[src/rtl/uart_defs.sv]
// rtl/uart_defs.sv - shared UART frame constants, state encoding and parity type
package uart_defs;

  localparam int UART_DATA_BITS  = 8;
  localparam int UART_OVERSAMPLE = 16;
  localparam int UART_FRAME_BITS = 11;

  localparam logic [2:0] ST_IDLE   = 3'd0;
  localparam logic [2:0] ST_START  = 3'd1;
  localparam logic [2:0] ST_DATA   = 3'd2;
  localparam logic [2:0] ST_PARITY = 3'd3;
  localparam logic [2:0] ST_STOP   = 3'd4;

  typedef enum logic [2:0] {
    IDLE   = ST_IDLE,
    START  = ST_START,
    DATA   = ST_DATA,
    PARITY = ST_PARITY,
    STOP   = ST_STOP
  } uart_state_e;

  typedef enum logic {
    PARITY_EVEN = 1'b0,
    PARITY_ODD  = 1'b1
  } parity_e;

  localparam parity_e UART_PARITY = PARITY_EVEN;

endpackage

[src/rtl/uart_transmitter.sv]
// rtl/uart_transmitter.sv - start/data/parity/stop serialiser timed by the 16x sample strobe
module uart_transmitter
  import uart_defs::*;
#(
  parameter int DATA_BITS  = UART_DATA_BITS,
  parameter int OVERSAMPLE = UART_OVERSAMPLE
) (
  input  logic                 clk,
  input  logic                 reset,
  input  logic                 Tx_sample_ENABLE,
  input  logic                 Tx_EN,
  input  logic                 Tx_WR,
  input  logic [DATA_BITS-1:0] Tx_DATA,
  output logic                 TxD,
  output logic                 Tx_BUSY
);

  localparam int TICK_W = $clog2(OVERSAMPLE);
  localparam int BIT_W  = $clog2(DATA_BITS);
  localparam logic [TICK_W-1:0] TICK_LAST = TICK_W'(OVERSAMPLE - 1);
  localparam logic [BIT_W-1:0]  BIT_LAST  = BIT_W'(DATA_BITS - 1);

  uart_state_e          state_q, state_d;
  logic [TICK_W-1:0]    tick_q, tick_d;
  logic [BIT_W-1:0]     bit_idx_q, bit_idx_d;
  logic [DATA_BITS-1:0] shift_q, shift_d;
  logic                 parity_q, parity_d;
  logic                 txd_q, txd_d;
  logic                 busy_q, busy_d;
  logic                 bit_end;

  assign bit_end = (tick_q == TICK_LAST) && Tx_sample_ENABLE;

  always_comb begin
    state_d   = state_q;
    tick_d    = tick_q;
    bit_idx_d = bit_idx_q;
    shift_d   = shift_q;
    parity_d  = parity_q;
    txd_d     = txd_q;
    busy_d    = busy_q;

    // Strobes only advance the timer while a frame is in flight.
    if (state_q != IDLE && Tx_sample_ENABLE) begin
      tick_d = bit_end ? '0 : tick_q + TICK_W'(1);
    end

    case (state_q)
      IDLE: begin
        tick_d = '0;
        if (Tx_EN && Tx_WR) begin
          shift_d   = Tx_DATA;
          parity_d  = (^Tx_DATA) ^ (UART_PARITY == PARITY_ODD);
          bit_idx_d = '0;
          txd_d     = 1'b0;
          busy_d    = 1'b1;
          state_d   = START;
        end
      end
      START: begin
        if (bit_end) begin
          bit_idx_d = '0;
          txd_d     = shift_q[0];
          state_d   = DATA;
        end
      end
      DATA: begin
        if (bit_end) begin
          shift_d   = shift_q >> 1;
          bit_idx_d = bit_idx_q + BIT_W'(1);
          if (bit_idx_q == BIT_LAST) begin
            txd_d   = parity_q;
            state_d = PARITY;
          end else begin
            txd_d   = shift_q[1];
          end
        end
      end
      PARITY: begin
        if (bit_end) begin
          txd_d   = 1'b1;
          state_d = STOP;
        end
      end
      STOP: begin
        if (bit_end) begin
          txd_d   = 1'b1;
          busy_d  = 1'b0;
          state_d = IDLE;
        end
      end
      default: begin
        tick_d  = '0;
        txd_d   = 1'b1;
        busy_d  = 1'b0;
        state_d = IDLE;
      end
    endcase
  end

  always_ff @(posedge clk) begin
    if (!reset) begin
      state_q   <= IDLE;
      tick_q    <= '0;
      bit_idx_q <= '0;
      shift_q   <= '0;
      parity_q  <= 1'b0;
      txd_q     <= 1'b1;
      busy_q    <= 1'b0;
    end else begin
      state_q   <= state_d;
      tick_q    <= tick_d;
      bit_idx_q <= bit_idx_d;
      shift_q   <= shift_d;
      parity_q  <= parity_d;
      txd_q     <= txd_d;
      busy_q    <= busy_d;
    end
  end

  assign TxD     = txd_q;
  assign Tx_BUSY = busy_q;

endmodule

[config.mk]
export PLATFORM = ihp-sg13g2
export DESIGN_NAME = uart_transmitter
export DESIGN_NICKNAME = d
export VERILOG_FILES = /design/src/rtl/uart_defs.sv /design/src/rtl/uart_transmitter.sv
export SDC_FILE = /design/constraint.sdc
export NUM_CORES = 1
export LEC_CHECK = 0
export ABC_AREA = 0
export BUFFER_PORTS_ARGS = -buffer_cell sg13g2_buf_4
export CORE_MARGIN = 20
export CORE_UTILIZATION = 45
export DETAILED_ROUTE_END_ITERATION = 12
export GPL_ROUTABILITY_DRIVEN = 0
export PLACE_DENSITY = 0.68
export SETUP_SLACK_MARGIN = 0.5
export SYNTH_ARGS = -nofsm -noshare
export SYNTH_HDL_FRONTEND = slang
export SYNTH_SLANG_ARGS = --single-unit
[constraint.sdc]
create_clock -name clk -period 1.1 [get_ports clk]
set_input_delay 0.11 -clock clk [delete_from_list [all_inputs] [get_ports clk]]
set_output_delay 0.11 -clock clk [all_outputs]
set_load 0.1 [all_outputs]
==> results of run 1 <==
-- through the flow --
| stage | power (mW) | hold slack, ns | cell area [sq um] | std cells |
|---|---|---|---|---|
| detailed placement | 1.27 | 0.300 | 2700 | 181 |
| global placement | 1.26 | 0.293 | 2700 | 181 |
| CTS | 1.64 | 0.0962 | 2960 | 201 |
| floorplan | 1.20 | 0.197 | 2440 | 156 |
| finish | 1.65 | 0.101 | 3130 | 205 |
| global route | 1.72 | 0.0986 | 3130 | 205 |
-- final cells by class --
cell class | instances | area (sq um) | share of cell area, %
clock inverters | 3 | 16.3 | 0.521
flip-flops and latches | 21 | 1040 | 33.3
multi-input cells | 103 | 1200 | 38.4
tie cells | 21 | 152 | 4.86
inverters | 5 | 27.2 | 0.869
repair buffers | 47 | 619 | 19.7
clock buffers | 5 | 72.6 | 2.32
-- critical path: cells and delay by family, from the launching register on --
| kind | cells | cell delay [ns] |
|---|---|---|
| muxes | 1 | 0.18 |
| buffers and inverters | 2 | 0.18 |
| AOI/OAI and AO/OA | 1 | 0.11 |
| and+or+nand+nor | 3 | 0.28 |
| DFF | 1 | 0.20 |
-- per-layer routing --
| metal | vias up | track usage (%) | routed length (um) |
|---|---|---|---|
| Metal1 | 598 | - | - |
| Metal2 | 474 | 12.5 | 2230 |
| Metal3 | 28 | 7.86 | 1730 |
| Metal4 | 0 | 0 | 181 |
| Metal5 | - | 0 | 0 |
-- layout by cell type (no fill, tap or decap), types with 4 or more instances in the layout --
cell type	instances
nor2_1	9
buf_2	5
buf_1	21
buf_8	6
nor2_2	15
tiehi	21
o21ai_1	4
dfrbpq_1	13
nand4_1	4
dfrbpq_2	8
inv_1	8
buf_4	18
xnor2_1	11
nor3_1	16
nand2_1	5
mux2_1	11
-- power groups by stage --
stage                     combinational, mW  clock (mW)  sequential [mW]
after floorplan                      0.0988           0             1.10
after global placement                0.172           0             1.09
after detailed placement              0.175           0             1.09
after CTS                             0.192       0.368             1.08
after global routing                  0.231       0.400             1.09
final                                 0.213       0.354             1.08
-- what timing repair did --
item,4_1_cts,5_1_grt
pin swaps,9,8
endpoints found under the hold margin,0,0
endpoints found under the setup margin,23,23
gates resized for setup,19,22
setup buffers,12,4
gates cloned,0,0
-- path summary, 6_finish.rpt --
check                                start    endpoint  cells after the start
worst max-delay path             tick_q[1]         TxD                      7
worst min-delay path                 reset    parity_q                      3
worst max register to register   tick_q[1]         TxD                      7
worst min register to register  shift_q[7]  shift_q[7]                      2
-- registers in the layout, indices dropped and copies added, names as in the netlist --
register,count
shift_q,8
bit_idx_q,3
tick_q,4
parity_q,1
state_q,3
Tx_BUSY,1
TxD,1
-- cell families after synthesis --
kind of cell / Yosys count / share of synthesized area (%)
simple gates: 67 / 27.0
compound gates: 12 / 5.60
xor+xnor: 13 / 8.45
mux: 11 / 8.94
buf+inv: 11 / 3.66
flops: 21 / 46.1
other cells: 1 / 0.325
==> out/results.txt, run 1 <==
top-count cell post-synth -> nor2_1
vias per std cell -> 5.37
Crit Path Max Fanout -> 4
max-slew violation total from the final report -> 0
status -> complete, no violations
RSZ-0062 raised after global routing -> true
Post-synth top cells -> 23 x nor2_1, 21 x dfrbpq_1, 16 x nor3_1
crit end category -> flip-flop
Worst slew margin -> 92.4%
Worst EP arrival -> 1.14 ns
Die Width -> 110 um
crit path kind -> flip-flop to flip-flop
Total Neg Setup Slack -> 0 ns
CP max-delay cell -> dfrbpq_2
Leak -> 111 nW
Antenna Nets Post-Route -> 0
HPWL after detailed placement -> 3050 um
Clock Power Share -> 21.5%
Netlist Area Pre-Place -> 2230 sq um
Hold Fails Final Rpt -> 0
startpoint types -> flip-flop
initial antenna violation count -> 0
Synth Register Bits -> 21
final setup fails -> 0
Synth area leader -> dfrbpq_1
Sequential Power Share -> 65.7%
clk slew on worst S/H paths -> 0.04 ns
Clock Sinks -> 21
DR pass1 iterations -> 4
DR WL/cell -> 20.2 um
CP peak stage delay -> 0.20 ns
largest net degree at the start of global routing -> 9
Clock Skew -> 0.00556 ns
Most used DFF post-synth -> dfrbpq_1
pre-CTS WS -> -0.00739 ns
GR Overflow Total -> 0
Layout Utilization -> 69.6%
clock buffer depth -> 2
power share of the combinational group -> 12.9%
I/O Buffers -> 14
# diodes -> 0
tap cell count -> 0
Sw Share -> 17.9%
worst skew pair latency -> 0.19 ns
Hold Path Class -> input port to flip-flop
die area -> 12,200 sq um
VDD IR max -> 5.72 mV
f_max -> 941 MHz
sw power -> 0.296 mW
initial core utilization -> 49.6%
Setup WS post-layout -> 0.0370 ns
P&R area growth vs syn -> 40.3%
sequential fraction of the synthesis area -> 46.1%
top cell type's share of synthesized area -> 46.1%
pwr/cell area -> 527 nW/um^2
row cnt -> 17
CTS tree -> built
drt total wl -> 4140 um
Fillers -> 202
Slew @ Worst Pin -> 0.190 ns
DR iter-0 viols -> 70
r2r setup slk -> 0.04 ns
Root Driver -> buf_4
number of max-cap violations -> 0
Hold Buf Count CTS -> 0
nets -> 217
Critical Path RT -> 1.17 ns
vias in the first global route -> 1,126
fraction of layout cells with a size suffix above 1 -> 31.7%
Final Critical Period -> 1.06 ns
Mapped Cells -> 136
Post-route DRC -> 0
H-Tree Depth -> 2
chip height -> 110 um
Syn Area/Cell -> 16.4 sq um
vias -> 1,100
internal cell power -> 1.36 mW
overall routing resource usage -> 4.94%
synth top area cells -> dfrbpq_1 46%, mux2_1 8.9%, nor2_1 7.5%
CP Cell Sequence -> nand4_1, buf_4, buf_8, nor2_2, nand2b_1, a22oi_1, mux2_1
max-fanout violation count -> 0
CORE AREA -> 4500 sq um
YS warnings -> 1
num ports -> 15
TritonCTS Buffers -> 5
first-pass GRT wire length -> 6670 um
Unique masters post-synth -> 28
fin crit share -> 96.6%
Note: power is estimated with default switching activity, not from simulation.
==> inputs of run 2 (changes only) <==
--- a/config.mk
+++ b/config.mk
@@ -7,7 +7,7 @@
 export LEC_CHECK = 0
 export ABC_AREA = 0
 export BUFFER_PORTS_ARGS = -buffer_cell sg13g2_buf_4
-export CORE_MARGIN = 20
+export CORE_MARGIN = 22
 export CORE_UTILIZATION = 45
 export DETAILED_ROUTE_END_ITERATION = 12
 export GPL_ROUTABILITY_DRIVEN = 0
==> run 2 against run 1 <==
Compared with the run above: hold slack improved by 0.0031 ns; core utilization decreased by 5.9 points; register-to-register slack improved by 0.02 ns; critical path depth is the same; clock skew is 0.00051 ns higher; total power shrank 0.82%; flip-flop and latch count did not move; first-iteration DRC count is 39% lower; fmax rose by 1.5%; global-route usage fell by 0.53 points.
==> out/results.txt, run 2 (same netlist as run 1, synthesis figures left out) <==
sw power -> 0.290 mW
HPWL after detailed placement -> 2910 um
crit end category -> flip-flop
CP max-delay cell -> dfrbpq_2
Final Critical Period -> 1.05 ns
tap cell count -> 0
crit path kind -> flip-flop to flip-flop
Hold EP -> bit_idx_q[0]
worst path bufs/invs -> 2
CTS tree -> built
status -> complete, no violations
Leak -> 126 nW
initial antenna violation count -> 0
CP Depth -> 7
Worst slew margin -> 92.4%
pwr/cell area -> 539 nW/um^2
Top reg by flops -> shift_q
Critical Path Start -> tick_q[1]
clk slew on worst S/H paths -> 0.04 ns
commonest non-fill, non-tap cell in the layout -> tiehi
max-fanout violation count -> 0
Clock Sinks -> 21
Largest regs -> shift_q: 8 flops, tick_q: 4 flops
vias in the first global route -> 1,034
row cnt -> 18
DR pass1 iterations -> 4
RR Endpoint -> bit_idx_q[2]
Clock Skew -> 0.00607 ns
TritonCTS Buffers -> 5
I/O Buffers -> 14
Clock Power Share -> 21.6%
P&R area growth vs syn -> 36.0%
r2r setup slk -> 0.05 ns
Setup WS post-layout -> 0.0523 ns
vias per std cell -> 5.36
CP peak stage delay -> 0.19 ns
VDD IR max -> 4.24 mV
Hold Buf Count CTS -> 0
RSZ-0062 raised after global routing -> true
Reg2Reg Launch Point -> tick_q[1]
worst skew pair latency -> 0.19 ns
dpl cell area -> 2680 sq um
DR iter-0 viols -> 43
number of max-cap violations -> 0
die area -> 13,100 sq um
max-slew violation total from the final report -> 0
Tot Pwr -> 1.64 mW
# diodes -> 0
CP Cell Sequence -> nand4_1, buf_2, nor4_2, buf_8, nor3_2, mux2_1, a21oi_2
internal cell power -> 1.35 mW
Die Width -> 114 um
Antenna Nets Post-Route -> 0
Slew @ Worst Pin -> 0.191 ns
Crit Path Max Fanout -> 6
Layout Utilization -> 63.7%
DR WL/cell -> 19.8 um
fraction of layout cells with a size suffix above 1 -> 28.9%
power share of the combinational group -> 12.2%
vias -> 1,077
fin area -> 3040 sq um
clock buffer depth -> 2
overall routing resource usage -> 4.41%
final non-filler cell total -> 201
Hold Path Class -> input port to flip-flop
# placed instances -> 177
drt total wl -> 3980 um
Post-route DRC -> 0
Hold Fails Final Rpt -> 0
largest net degree at the start of global routing -> 9
num ports -> 15
GR Overflow Total -> 0
Hold Path Cell Cnt -> 2
final setup fails -> 0
first-pass GRT wire length -> 6210 um
CORE AREA -> 4770 sq um
worst reg2reg path depth -> 7
fin crit share -> 95.2%
f_max -> 955 MHz
Critical Path RT -> 1.16 ns
Sw Share -> 17.7%
Top Family by Delay on Critical Path -> simple AND/OR/NAND/NOR gates
Root Driver -> buf_4
chip height -> 114 um
initial core utilization -> 46.8%
startpoint types -> flip-flop
most frequent cells in the layout -> 21 x tiehi, 18 x buf_1, 17 x buf_4, 15 x nor2_1, 13 x dfrbpq_1
Total Neg Setup Slack -> 0 ns
max reg flops -> 8
Sequential Power Share -> 66.2%
pre-CTS WS -> 0.0138 ns
Final Hold Slack -> 0.104 ns
Worst EP arrival -> 1.11 ns
min-delay src -> reset
nets -> 213
Fillers -> 249
H-Tree Depth -> 2
==> run 2: cell types whose count changed in the layout (fill, tap and decap cells not counted), moves of 3 or more <==
cell,delta
nor3_2,+4
nor3_1,-4
buf_8,-3
buf_1,-3
nor2_2,-6
buf_2,+3
nor2_1,+6
==> run 2: metal layers <==
layer	wire length [um]	GRT usage, %
Metal5	0	0
Metal4	116	0.190
Metal3	1690	7.04
Metal2	2170	10.9
==> run 2: worst max-delay path by stage <==
stage               slack, ns           end
CTS                      0.04  bit_idx_q[2]
global placement         0.05    shift_q[5]
detailed placement       0.01    shift_q[5]
finish                   0.05  bit_idx_q[2]
global route            -0.06  bit_idx_q[2]
floorplan               0.009  bit_idx_q[2]
==> run 2: worst register-to-register path: stages (launching register included) <==
cell and delay (ns):
dfrbpq_2 0.19, nand4_1 0.11, buf_2 0.12, nor4_2 0.14, buf_8 0.12, nor3_2 0.05
mux2_1 0.15, a21oi_2 0.06
==> run 2: power by group through the flow <==
stage	combinational, mW	clock (mW)	sequential [mW]
after floorplan	0.0988	0	1.10
after global placement	0.166	0	1.09
after detailed placement	0.167	0	1.09
after CTS	0.181	0.367	1.08
after global routing	0.216	0.390	1.09
final	0.200	0.353	1.08
==> run 2: cell type report <==
cell class / instances / area [sq um] / share of cell area, %
Multi-Input combinational cell: 103 / 1190 / 39.1
Sequential cell: 21 / 1040 / 34.3
Clock buffer: 5 / 72.6 / 2.39
Clock inverter: 3 / 16.3 / 0.538
Tie cell: 21 / 152 / 5.02
Timing Repair Buffer: 43 / 539 / 17.7
Inverter: 5 / 27.2 / 0.896
==> run 2: timing repair <==
action,in CTS,in global routing
setup buffers,8,8
setup endpoints to repair,23,23
resized for setup,17,10
pin swaps,11,10
==> inputs of run 3 (changes only) <==
--- a/config.mk
+++ b/config.mk
@@ -13,6 +13,7 @@
 export GPL_ROUTABILITY_DRIVEN = 0
 export PLACE_DENSITY = 0.68
 export SETUP_SLACK_MARGIN = 0.5
+export SKIP_LAST_GASP = 1
 export SYNTH_ARGS = -nofsm -noshare
 export SYNTH_HDL_FRONTEND = slang
 export SYNTH_SLANG_ARGS = --single-unit
==> constraint.sdc (replaced) <==
create_clock -name clk -period 0.8 [get_ports clk]
set_input_delay 0.08 -clock clk [delete_from_list [all_inputs] [get_ports clk]]
set_output_delay 0.08 -clock clk [all_outputs]
set_load 0.1 [all_outputs]
==> run 3 against run 2 <==
Compared with the run above: the run now ends with setup timing unresolved; critical endpoint unchanged; hold slack got worse by 0.037 ns; total power increased by 38%; register-to-register slack got worse by 0.27 ns; largest power group unchanged; cell count increased by 8.5%; clock power increased by 36%; wire length increased by 7.2%; design area increased by 7.6%.
==> out/results.txt, run 3 (same netlist as run 1, synthesis figures left out) <==
status -> complete, but fails checks
violated checks -> setup timing
f_max -> 980 MHz
worst skew pair latency -> 0.19 ns
Top reg by flops -> shift_q
final setup fails -> 21
Worst EP arrival -> 1.09 ns
Hold EP -> parity_q
# placed instances -> 202
DR iter-0 viols -> 50
fin crit share -> 128%
Setup WS post-layout -> -0.221 ns
CTS tree -> built
RSZ-0062 raised after global routing -> true
first-pass GRT wire length -> 6760 um
Die Width -> 114 um
Antenna Nets Post-Route -> 0
dpl cell area -> 2880 sq um
vias per std cell -> 5.19
Post-route DRC -> 0
initial core utilization -> 46.8%
fin area -> 3270 sq um
CORE AREA -> 4770 sq um
DR pass1 iterations -> 4
Leak -> 116 nW
Worst slew margin -> 90.7%
max reg flops -> 8
H-Tree Depth -> 2
fraction of layout cells with a size suffix above 1 -> 31.7%
min-delay src -> reset
vias -> 1,132
final non-filler cell total -> 218
row cnt -> 18
Clock Sinks -> 21
num ports -> 15
VDD IR max -> 7.51 mV
Layout Utilization -> 68.6%
number of max-cap violations -> 0
TritonCTS Buffers -> 5
DR WL/cell -> 19.6 um
largest net degree at the start of global routing -> 9
r2r setup slk -> -0.22 ns
tap cell count -> 0
Critical Path RT -> 0.87 ns
P&R area growth vs syn -> 46.4%
crit end category -> flip-flop
vias in the first global route -> 1,209
max-fanout violation count -> 0
Slew @ Worst Pin -> 0.234 ns
crit path kind -> flip-flop to flip-flop
RR Endpoint -> bit_idx_q[2]
clock buffer depth -> 2
most frequent cells in the layout -> 33 x buf_1, 21 x tiehi, 20 x buf_4, 14 x nor2_1, 14 x dfrbpq_1
startpoint types -> flip-flop
drt total wl -> 4270 um
Reg2Reg Launch Point -> tick_q[0]
GR Overflow Total -> 0
I/O Buffers -> 14
# diodes -> 0
worst reg2reg path depth -> 7
initial antenna violation count -> 0
Hold Path Cell Cnt -> 3
Largest regs -> shift_q: 8 flops, tick_q: 4 flops
clk slew on worst S/H paths -> 0.04 ns
max-slew violation total from the final report -> 0
overall routing resource usage -> 4.83%
nets -> 230
Clock Skew -> 0.00277 ns
Hold Fails Final Rpt -> 0
Final Hold Slack -> 0.0674 ns
commonest non-fill, non-tap cell in the layout -> buf_1
Root Driver -> buf_4
Hold Path Class -> input port to flip-flop
chip height -> 114 um
Crit Path Max Fanout -> 6
Final Critical Period -> 1.02 ns
pwr/cell area -> 693 nW/um^2
HPWL after detailed placement -> 3180 um
die area -> 13,100 sq um
==> run 3: stage by stage <==
step	power, mW	setup slack [ns]	setup TNS, ns
2_1_floorplan	1.66	-0.291	-3.34
6_report	2.26	-0.221	-3.47
4_1_cts	2.26	-0.228	-3.47
3_3_place_gp	1.74	-0.200	-3.00
5_1_grt	2.36	-0.299	-4.93
3_5_place_dp	1.75	-0.212	-3.41
==> run 3: routing by layer <==
metal	part of all wire (%)	wire, um	global-route usage, %
Metal5	0	0	0
Metal4	3.1	131	0.266
Metal3	40	1710	7.35
Metal2	57	2420	12.4
==> run 3: what timing repair did <==
item / 4_1_cts / 5_1_grt
setup buffers: 5 / 3
pin swaps: 14 / 16
setup endpoints to repair: 23 / 23
hold endpoints to repair: 0 / 0
resized for setup: 16 / 21
hold buffers: 0 / 0
==> run 3: worst max-delay path: stages, from the launching register on <==
cell and delay [ns]:
dfrbpq_2 0.19, nand4_1 0.11, buf_4 0.11, nor4_2 0.09
buf_4 0.15, nor3_2 0.05, mux2_1 0.14, a21oi_2 0.05
==> run 3: layout make-up <==
class                      instances  area [sq um]
fill                             230          1500
multi-input combinational        103          1260
sequential                        21          1040
timing repair buffer              60           704
tie                               21           152
clock buffer                       5          72.6
inverter                           5          27.2
clock inverter                     3          16.3
==> run 3: worst max-delay path by stage <==
stage	startpoint	to	slack (ns)
after floorplan	tick_q[1]	bit_idx_q[2]	-0.29
after global placement	tick_q[1]	bit_idx_q[2]	-0.20
after detailed placement	tick_q[1]	shift_q[2]	-0.21
after CTS	tick_q[1]	bit_idx_q[2]	-0.23
after global routing	tick_q[0]	state_q[2]	-0.30
final	tick_q[0]	bit_idx_q[2]	-0.22
==> run 3: report_power, final <==
part | total, mW | internal [mW] | switching [mW]
combinational | 0.293 | 0.152 | 0.141
clock | 0.480 | 0.241 | 0.239
sequential | 1.49 | 1.47 | 0.0230
